## src/rtl/fp_pkg.sv

```systemverilog
// Shared types and constants for the single-precision add controller and its bypass detector.
// No logic; only the field layout, canonical quiet NaN and controller state encoding.
// No handshakes are defined here.
package fp_pkg;

  localparam int EXP_W = 8;
  localparam int MAN_W = 23;
  localparam logic [EXP_W-1:0] EXP_MAX = 8'hFF;
  localparam logic [31:0] FP_QNAN = 32'h7FC00000;

  typedef enum logic [1:0] {
    IDLE  = 2'd0,
    ISSUE = 2'd1,
    WAIT  = 2'd2,
    HOLD  = 2'd3
  } ctrl_state_e;

endpackage

```

## src/rtl/fp_special_detect.sv

```systemverilog
// Classifies an operand pair as NaN/infinite and forms the result that bypasses the adder core.
// Purely combinational, zero latency.
// No handshake; the controller samples the outputs only when it accepts a pair.
module fp_special_detect
  import fp_pkg::*;
(
  input  logic [31:0] x,
  input  logic [31:0] y,
  input  logic        eop,
  output logic        x_nan,
  output logic        y_nan,
  output logic        x_inf,
  output logic        y_inf,
  output logic        is_special,
  output logic [31:0] byp_z,
  output logic        byp_invalid,
  output logic        byp_overflow
);

  logic x_exp_max;
  logic y_exp_max;

  assign x_exp_max  = (x[MAN_W +: EXP_W] == EXP_MAX);
  assign y_exp_max  = (y[MAN_W +: EXP_W] == EXP_MAX);
  assign x_nan      = x_exp_max & (|x[MAN_W-1:0]);
  assign y_nan      = y_exp_max & (|y[MAN_W-1:0]);
  assign x_inf      = x_exp_max & ~(|x[MAN_W-1:0]);
  assign y_inf      = y_exp_max & ~(|y[MAN_W-1:0]);
  assign is_special = x_exp_max | y_exp_max;

  always_comb begin
    byp_z        = FP_QNAN;
    byp_invalid  = 1'b0;
    byp_overflow = 1'b0;
    if (x_nan || y_nan) begin
      byp_invalid = 1'b1;
    end else if (x_inf && y_inf) begin
      if (eop) begin
        byp_invalid = 1'b1;
      end else begin
        byp_z        = x;
        byp_overflow = 1'b1;
      end
    end else if (x_inf) begin
      byp_z        = x;
      byp_overflow = 1'b1;
    end else if (y_inf) begin
      // y sign xor sub equals x sign xor eop, so eop alone carries the operation
      byp_z        = {x[31] ^ eop, y[30:0]};
      byp_overflow = 1'b1;
    end
  end

endmodule

```

## src/rtl/fp_add_ctrl.sv

```systemverilog
// Sequences one operand pair through the fixed-latency FP adder core, bypassing NaN/inf; FP_ADD_CTRL_STICKY_EN enables sticky flags.
// Latency: core path LAT+2 cycles from input handshake to out_valid, special path 1 cycle.
// Single-entry: in_ready low while busy; result held stable until out_ready.
module fp_add_ctrl
  import fp_pkg::*;
#(
  parameter int LAT = 3
) (
  input  logic        clk,
  input  logic        rst_n,
  input  logic        in_valid,
  output logic        in_ready,
  input  logic [31:0] in_x,
  input  logic [31:0] in_y,
  input  logic        in_sub,
  output logic        core_start,
  output logic [31:0] core_x,
  output logic [31:0] core_y,
  output logic        core_eop,
  input  logic [31:0] core_z,
  output logic        out_valid,
  input  logic        out_ready,
  output logic [31:0] out_z,
  output logic        out_invalid,
  output logic        out_overflow,
  input  logic        clr_sticky,
  output logic        sticky_invalid,
  output logic        sticky_overflow
);

  localparam int CNT_W = $clog2(LAT + 1);

  ctrl_state_e      state_q, state_d;
  logic [31:0]      x_q, x_d;
  logic [31:0]      y_q, y_d;
  logic             eop_q, eop_d;
  logic [CNT_W-1:0] cnt_q, cnt_d;
  logic [31:0]      z_q, z_d;
  logic             inv_q, inv_d;
  logic             ovf_q, ovf_d;

  logic        in_eop;
  logic        x_nan, y_nan, x_inf, y_inf;
  logic        is_special;
  logic [31:0] byp_z;
  logic        byp_invalid, byp_overflow;
  logic        unused_class;
  logic        out_hs;

  assign in_eop       = in_x[31] ^ in_y[31] ^ in_sub;
  assign unused_class = x_nan ^ y_nan ^ x_inf ^ y_inf;

  fp_special_detect u_detect (
    .x            (in_x),
    .y            (in_y),
    .eop          (in_eop),
    .x_nan        (x_nan),
    .y_nan        (y_nan),
    .x_inf        (x_inf),
    .y_inf        (y_inf),
    .is_special   (is_special),
    .byp_z        (byp_z),
    .byp_invalid  (byp_invalid),
    .byp_overflow (byp_overflow)
  );

  always_comb begin
    state_d = state_q;
    x_d     = x_q;
    y_d     = y_q;
    eop_d   = eop_q;
    cnt_d   = cnt_q;
    z_d     = z_q;
    inv_d   = inv_q;
    ovf_d   = ovf_q;
    case (state_q)
      IDLE: begin
        if (in_valid) begin
          x_d   = in_x;
          y_d   = in_y;
          eop_d = in_eop;
          if (is_special) begin
            z_d     = byp_z;
            inv_d   = byp_invalid;
            ovf_d   = byp_overflow;
            state_d = HOLD;
          end else begin
            state_d = ISSUE;
          end
        end
      end
      ISSUE: begin
        cnt_d   = CNT_W'(LAT);
        state_d = WAIT;
      end
      WAIT: begin
        cnt_d = cnt_q - 1'b1;
        // counter reaching zero on this decrement marks the cycle core_z is valid
        if (cnt_q == CNT_W'(1)) begin
          z_d     = core_z;
          inv_d   = 1'b0;
          ovf_d   = &core_z[30:23];
          state_d = HOLD;
        end
      end
      HOLD: begin
        if (out_ready) begin
          state_d = IDLE;
        end
      end
      default: state_d = IDLE;
    endcase
  end

  always_ff @(posedge clk) begin
    if (!rst_n) begin
      state_q <= IDLE;
      x_q     <= '0;
      y_q     <= '0;
      eop_q   <= 1'b0;
      cnt_q   <= '0;
      z_q     <= '0;
      inv_q   <= 1'b0;
      ovf_q   <= 1'b0;
    end else begin
      state_q <= state_d;
      x_q     <= x_d;
      y_q     <= y_d;
      eop_q   <= eop_d;
      cnt_q   <= cnt_d;
      z_q     <= z_d;
      inv_q   <= inv_d;
      ovf_q   <= ovf_d;
    end
  end

  assign in_ready     = rst_n & (state_q == IDLE);
  assign core_start   = (state_q == ISSUE);
  assign core_x       = x_q;
  assign core_y       = y_q;
  assign core_eop     = eop_q;
  assign out_valid    = (state_q == HOLD);
  assign out_z        = z_q;
  assign out_invalid  = inv_q;
  assign out_overflow = ovf_q;
  assign out_hs       = out_valid & out_ready;

`ifdef FP_ADD_CTRL_STICKY_EN
  logic sinv_q, sinv_d;
  logic sovf_q, sovf_d;

  // a clear coincident with a handshake still lets the new result's flags through
  always_comb begin
    sinv_d = sinv_q;
    sovf_d = sovf_q;
    if (out_hs) begin
      sinv_d = (clr_sticky ? 1'b0 : sinv_q) | inv_q;
      sovf_d = (clr_sticky ? 1'b0 : sovf_q) | ovf_q;
    end else if (clr_sticky) begin
      sinv_d = 1'b0;
      sovf_d = 1'b0;
    end
  end

  always_ff @(posedge clk) begin
    if (!rst_n) begin
      sinv_q <= 1'b0;
      sovf_q <= 1'b0;
    end else begin
      sinv_q <= sinv_d;
      sovf_q <= sovf_d;
    end
  end

  assign sticky_invalid  = sinv_q;
  assign sticky_overflow = sovf_q;
`else
  logic unused_sticky;
  assign unused_sticky   = clr_sticky ^ out_hs;
  assign sticky_invalid  = 1'b0;
  assign sticky_overflow = 1'b0;
`endif

endmodule

```

## config.mk

```make
export PLATFORM = ihp-sg13g2
export DESIGN_NAME = fp_add_ctrl
export DESIGN_NICKNAME = d
export VERILOG_FILES = /design/src/rtl/fp_pkg.sv /design/src/rtl/fp_special_detect.sv /design/src/rtl/fp_add_ctrl.sv
export SDC_FILE = /design/constraint.sdc
export NUM_CORES = 1
export LEC_CHECK = 0
export BUFFER_PORTS_ARGS = -buffer_cell sg13g2_buf_4
export CORE_ASPECT_RATIO = 1.1
export CORE_MARGIN = 17
export CORE_UTILIZATION = 35
export CTS_BUF_LIST = sg13g2_buf_8
export CTS_CLUSTER_SIZE = 6
export DETAILED_ROUTE_END_ITERATION = 16
export GPL_TIMING_DRIVEN = 0
export PLACE_DENSITY_LB_ADDON = 0.3
export SYNTH_ARGS = -nofsm -noshare
export SYNTH_HDL_FRONTEND = slang
export SYNTH_SLANG_ARGS = --single-unit
```

## constraint.sdc

```tcl
create_clock -name clk -period 1.9 [get_ports clk]
set_input_delay 0.095 -clock clk [delete_from_list [all_inputs] [get_ports clk]]
set_output_delay 0.095 -clock clk [all_outputs]
set_load 0.01 [all_outputs]
```

==> reports/metrics.cfg, run 1 <==
[detailed_routing]
wl_metal3_mm = 10.3
drt_pass1_iterations = 4
drtIter0Drc = 176
dr_wl_metal4_um = 384
drt-metal2-wl_mm = 12.1
viasPerCell = 5.12
wl_per_cell_um = 26.1
vias = 4474
antenna_left = 0
drc_errors = 0
wl_mm = 22.8

[timing]
slew-limit-headroom = 0.899
finClkSkew_ns = 0.00546
setup_viol = 0
drv_fanout = 1
hold_viol_final = 0
worst_slew_pin_slew_ns = 0.254
min_period_over_period = 0.883
layout_min_cycle_time_ns = 1.68
fmax_ghz = 0.596
drv_slew = 0
rsz0062_at_grt = false
fin_setup_tns_ns = 0

[synthesis]
synth_area_um2 = 8710
synth_seq_cells = 103
postSynthAreaPerCell_um2 = 17.3
synth_area_leaders = dfrbpq_1 (58%), a21oi_1 (8.5%), nand3_1 (6.9%)
synth_top_area_cell = dfrbpq_1
ys.flop_type = dfrbpq_1
synth_top_area_share = 0.579
yosysMostFrequentCell = dfrbpq_1
synth_cells = 504
ys_top_cells_by_count = dfrbpq_1 (103), a21oi_1 (82), nand2_1 (73)
synth.yosys.seq_area_share = 0.579
yosysWarnings = 1
synthDistinctLibCells = 34

[clock_tree]
cts_max_path_buffers = 2
clk_pin_slew_ns = 0.04
worstSkewPairLatency_ns = 0.23
htree_levels = 4
cts_root_buf = buf_8
cts.sinks = 103
tritoncts = done
cts_inserted_buffers = 17
cts_setup_buffers = 0

[floorplan]
die_area_um2 = 36800
ios = 206
taps = 0
placementRows = 43
fp.dieH_um = 199
fp.coreArea_um2 = 24300
die_x_um = 184
initial_core_util = 0.358

[hold_path]
hold_path_class = in -> reg
hold_depth = 2

[global_route]
grt_usage = 0.0834
antenna_found_initial = 0
grtUsagemetal3 = 0.137
grt_pass1_wl_mm = 34.0
grt_max_degree = 17
grt_overflow = 0
first_global_vias = 4916
metal2_usage = 0.204
grt.busiest_layer = Metal2
grt_use_metal4 = 0

[final_layout]
finalCoreUtilization = 0.539
drive_above_1_share = 0.271
n_antenna_cell = 0
layout.nets = 968
area_growth_pct = 50.5

[pwr]
power.leakage_nw = 775
power_density_nw_per_um2 = 380
vdd_drop_max_uv = 12900

[worst_setup_path]
crit_fanout = 8
critPathRequiredTime_ns = 1.80
arrival_ns = 1.58
worst-setup-path-type = reg -> out
crit_path_start_kind = register
endpoint_kind = output pin
reg2reg_depth = 10

[status]
outcome = finished with violations
failed_checks = fanout limit

[run]
maxCapViolations = 0

[placement]
dp_hpwl_mm = 19.3
gp_congestion = 0.557
numPortBuffers = 201

## state kept, by name, indices dropped and copies added (netlist names)
name	cells
cnt_q	2
core_eop	1
core_x	32
core_y	32
out_invalid	1
out_overflow	1
out_z	32
state_q	2
## area by class of cell
cell class,count,area (um^2)
Sequential cell,103,5050
Clock inverter,9,49.0
Timing Repair Buffer,240,3200
Buffer,43,510
Inverter,12,70.8
Multi-Input combinational cell,344,3070
Fill cell,1444,11200
Clock buffer,17,401
Tie cell,105,762
## logic make-up after synthesis
group / count (synthesis) / synth area share
and+or+nand+nor: 215 / 0.210
xor gates and xnor gates: 3 / 0.00500
DFF: 103 / 0.579
muxes: 1 / 0.00208
buffers and inverters: 55 / 0.0666
AOI/OAI and AO/OA: 125 / 0.136
other: 2 / 0.00167
## report_power, final
| part | internal, mW | total, mW | switching [mW] |
|---|---|---|---|
| clock network | 0.667 | 1.22 | 0.551 |
| registers | 3.08 | 3.13 | 0.0411 |
| logic | 0.320 | 0.633 | 0.313 |
| total | 4.07 | 4.98 | 0.905 |
## layout by cell type, fill, tap and decap left out, types with 2 or more instances in the layout
cell type  count
nor2b_1        3
buf_16         2
tielo          2
and4_1         2
a22oi_1       23
nor2_2         2
nand3b_1       2
inv_1         20
nand2b_1       2
nand3_1       66
a21oi_1       82
or2_1          2
buf_1         68
and2_1         3
nor4_1        11
nand4_1        9
tiehi        103
xnor2_1        2
nor2_1        33
dfrbpq_1     103
buf_4        204
buf_2          3
buf_8         23
nand2_1       73
o21ai_1       18
nor3_1         4
## critical path, stage by stage (launching register included)
cell and delay, ns:
dfrbpq_1 0.17, buf_4 0.07, buf_1 0.14, nor2_1 0.14, buf_1 0.15, buf_2 0.16
buf_1 0.14, buf_2 0.16, and2_1 0.12, buf_4 0.09
## metal layers
layer   up-vias  share of wire
Metal5        -              0
Metal4        0          0.017
Metal3       32           0.45
Metal2     1968           0.53
Metal1     2474              -
## final timing paths
kind / slack (ns) / endpoint / start
max: 0.22 / in_ready / state_q[0]
min: 0.03 / state_q[1] / out_ready
max reg2reg: 0.27 / core_x[18] / state_q[0]
min reg2reg: 0.29 / out_z[28] / out_z[28]
## metrics by stage
step	hold slack, ns	cell area [um^2]	setup slack [ns]	total power [mW]	cells
after floorplan	0.182	9460	0.897	3.41	607
after global placement	0.267	12400	0.541	3.76	808
after detailed placement	0.274	12700	0.267	3.79	847
after CTS	0.0180	13100	0.0500	5.01	873
after global routing	0.00785	13100	0.0818	5.16	873
final	0.0324	13100	0.221	4.98	873
## repair_timing
action                                  CTS  global route
hold buffers                              0             0
endpoints found under the setup margin    0             1
gates resized for setup                   0             2
(Power assumes the default switching activity.)
==> inputs of run 2 (changes only) <==
--- a/config.mk
+++ b/config.mk
@@ -5,6 +5,7 @@
 export SDC_FILE = /design/constraint.sdc
 export NUM_CORES = 1
 export LEC_CHECK = 0
+export ABC_AREA = 1
 export BUFFER_PORTS_ARGS = -buffer_cell sg13g2_buf_4
 export CORE_ASPECT_RATIO = 1.1
 export CORE_MARGIN = 17
==> constraint.sdc (replaced) <==
create_clock -name clk -period 1.9 [get_ports clk]
set_input_delay 0.38 -clock clk [delete_from_list [all_inputs] [get_ports clk]]
set_output_delay 0.38 -clock clk [all_outputs]
set_load 0.1 [all_outputs]
==> run 2 against run 1 <==
Effect of this change:
- the run still ends with fanout limit unresolved
- synthesized cell count up 5.2%
- clock power about the same
- via count down 3.5%
- first-iteration DRC count up 12%
- setup slack better by 0.044 ns
- critical path depth down 3
- final area down 0.73%
- highest routed layer unchanged
- critical endpoint unchanged
- worst hold slack better by 0.25 ns
- synthesized area down 0.40%
- maximum frequency up 2.7%
- utilization down 0.40 points
==> reports/metrics.cfg, run 2 <==
[synthesis]
synth_seq_cells = 103  ; unchanged
ys_top_cells_by_count = dfrbpq_1 (103), inv_1 (91), a21oi_1 (73)
yosysMostFrequentCell = dfrbpq_1
synth_top_area_cell = dfrbpq_1
yosysWarnings = 1  ; unchanged
postSynthAreaPerCell_um2 = 16.4  ; -5.3%
synth_cells = 530  ; +5.2%
synth_top_area_share = 0.581  ; +0.00230
synth_area_leaders = dfrbpq_1 (58%), a21oi_1 (7.6%), o21ai_1 (7.1%)
ys.flop_type = dfrbpq_1
synth_area_um2 = 8680  ; -0.40%
synthDistinctLibCells = 25  ; -26%
synth.yosys.seq_area_share = 0.581  ; +0.00230

[timing]
worst_slew_pin_slew_ns = 0.276  ; +0.0223 ns
fmax_ghz = 0.612  ; +2.7%
hold_viol_final = 0  ; unchanged
fin_setup_tns_ns = 0  ; unchanged
drv_slew = 0  ; unchanged
min_period_over_period = 0.860  ; -0.0233
fin_ws_ns = 0.266  ; +0.0442 ns
setup_viol = 0  ; unchanged
rsz0062_at_grt = false
slew-limit-headroom = 0.890  ; -0.00891
finClkSkew_ns = 0.00244  ; -0.00302 ns
layout_min_cycle_time_ns = 1.63  ; -0.0442 ns
drv_fanout = 1  ; unchanged

[global_route]
antenna_found_initial = 0  ; unchanged
grt_usage = 0.0797  ; -0.00361
grt_overflow = 0  ; unchanged
grt_max_degree = 17  ; unchanged
first_global_vias = 4634  ; -5.7%
grt_pass1_wl_mm = 32.4  ; -4.7%

[worst_setup_path]
arrival_ns = 1.25  ; -0.33 ns
crit_path_start_kind = primary input
endpoint_kind = output pin
critPathRequiredTime_ns = 1.52  ; -0.28 ns
crit_fanout = 8  ; unchanged
worst-setup-path-type = in -> out
crit_chain = buf_2 > inv_1 > buf_1 > buf_1 > nor3_2 > buf_4
slowest_delay_ns = 0.19  ; +0.02 ns
critPathMostFrequentCell = buf_1
slowest_stage = buf_4

[final_layout]
finalCoreUtilization = 0.535  ; -0.00395
layout.nets = 985  ; +1.8%
n_antenna_cell = 0  ; unchanged
drive_above_1_share = 0.290  ; +0.0184
final_common_cell = buf_4
area_growth_pct = 50.0
fill_cells = 1429  ; -1.0%
layout_common_cells = buf_4 (202), dfrbpq_1 (103), tiehi (103), inv_1 (100), a21oi_1 (73)

[clock_tree]
clk_pin_slew_ns = 0.03  ; about the same
cts_root_buf = buf_8
ctsHoldBuffers = 0  ; unchanged
tritoncts = done
worstSkewPairLatency_ns = 0.23  ; about the same
post_cts_resized = 0  ; unchanged
htree_levels = 4  ; unchanged
cts.sinks = 103  ; unchanged
cts_setup_buffers = 0  ; unchanged
cts_inserted_buffers = 17  ; unchanged
cts_max_path_buffers = 2  ; unchanged

[status]
failed_checks = fanout limit
outcome = finished with violations

[floorplan]
die_area_um2 = 36700  ; -0.33%
placementRows = 43  ; unchanged
fp.dieH_um = 199  ; -0.17%
ios = 206  ; unchanged
initial_core_util = 0.357  ; -0.00142
taps = 0  ; unchanged
die_x_um = 184  ; -0.16%
fp.coreArea_um2 = 24300  ; unchanged

[detailed_routing]
wl_mm = 21.6  ; -5.2%
antenna_left = 0  ; unchanged
drc_errors = 0  ; unchanged
drt_pass1_iterations = 4  ; unchanged
vias = 4316  ; -3.5%
wl_per_cell_um = 24.3  ; -7.0%
viasPerCell = 4.85  ; -5.4%
drtIter0Drc = 197  ; +12%

[pwr]
total_power_mw = 7.13  ; +43%
p_int_mw = 4.75  ; +17%
p_seq_frac = 0.495  ; -0.133
switching_share = 0.333  ; +0.151
power.switching_mw = 2.38  ; +160%
power.leakage_nw = 788  ; +1.7%
comb_power_share = 0.336  ; +0.209
power_frac_clock = 0.169  ; -0.076
vdd_drop_max_uv = 12200  ; -5.2%
power_density_nw_per_um2 = 548  ; +44%

[run]
maxCapViolations = 0  ; unchanged

[hold_path]
hold_path_class = reg -> reg

[placement]
dp_hpwl_mm = 18.2  ; -5.4%
numPortBuffers = 201  ; unchanged
gp_congestion = 0.560  ; +0.63%
place_ws_ns = 0.116  ; -0.151 ns

run 2: cell types whose count changed in the layout (fill, tap and decap cells not counted), sizes merged, moves of 7 or more:
cell    before  now
nor4        11    0
nand2       73   37
nand3       66    7
o21ai       18   68
nor2        35   64
inv         21  104
nand4        9    2
buf        300  282
a21oi       82   73
a221oi       1    9
run 2: final timing paths:
check,startpoint,endpoint,slack [ns],cells after the start
max,rst_n,in_ready,0.27,6
min,core_x[23],core_x[23],0.29,2
max reg2reg,state_q[1],out_z[6],0.27,10
min reg2reg,core_x[23],core_x[23],0.29,2
run 2: metrics by stage:
step	hold slack, ns	instances	instance area (um^2)
3_3_place_gp	0.279	834	12400
3_5_place_dp	0.280	864	12600
5_1_grt	0.298	890	13000
6_report	0.287	890	13000
2_1_floorplan	0.276	633	9430
4_1_cts	0.290	890	13000
run 2: power groups by stage:
| stage | clock (mW) | sequential, mW | combinational [mW] |
|---|---|---|---|
| after floorplan | 0 | 4.62 | 0.574 |
| after global placement | 0 | 3.55 | 2.36 |
| after detailed placement | 0 | 3.56 | 2.41 |
| after CTS | 1.24 | 3.53 | 2.42 |
| after global routing | 1.32 | 3.56 | 2.53 |
| final | 1.21 | 3.53 | 2.40 |
run 2: cells by family after synthesis:
kind of cell,count (synthesis),synth area share
flops,103,0.581
simple gates,120,0.115
compound gates,174,0.192
xor+xnor,2,0.00334
buf+inv,129,0.106
other cells,2,0.00167
run 2: area by class of cell:
type,count,area [um^2],area share
buffer,34,399,0.0307
clock inverter,9,49.0,0.00376
sequential,103,5050,0.388
timing repair buffer,231,3140,0.241
inverter,95,524,0.0403
multi-input combinational,296,2700,0.208
clock buffer,17,401,0.0308
tie,105,762,0.0585
run 2: critical path: cells and delay by family:
kind,cells,cell delay [ns]
buffers and inverters,5,0.76
and+or+nand+nor,1,0.10
run 2: routing by layer:
metal | GRT usage | up-vias | wire [um]
Metal2 | 0.190 | 1856 | 11200
Metal1 | - | 2427 | -
Metal4 | 0.000244 | 0 | 175
Metal3 | 0.134 | 33 | 10200
Metal5 | 0 | - | 0
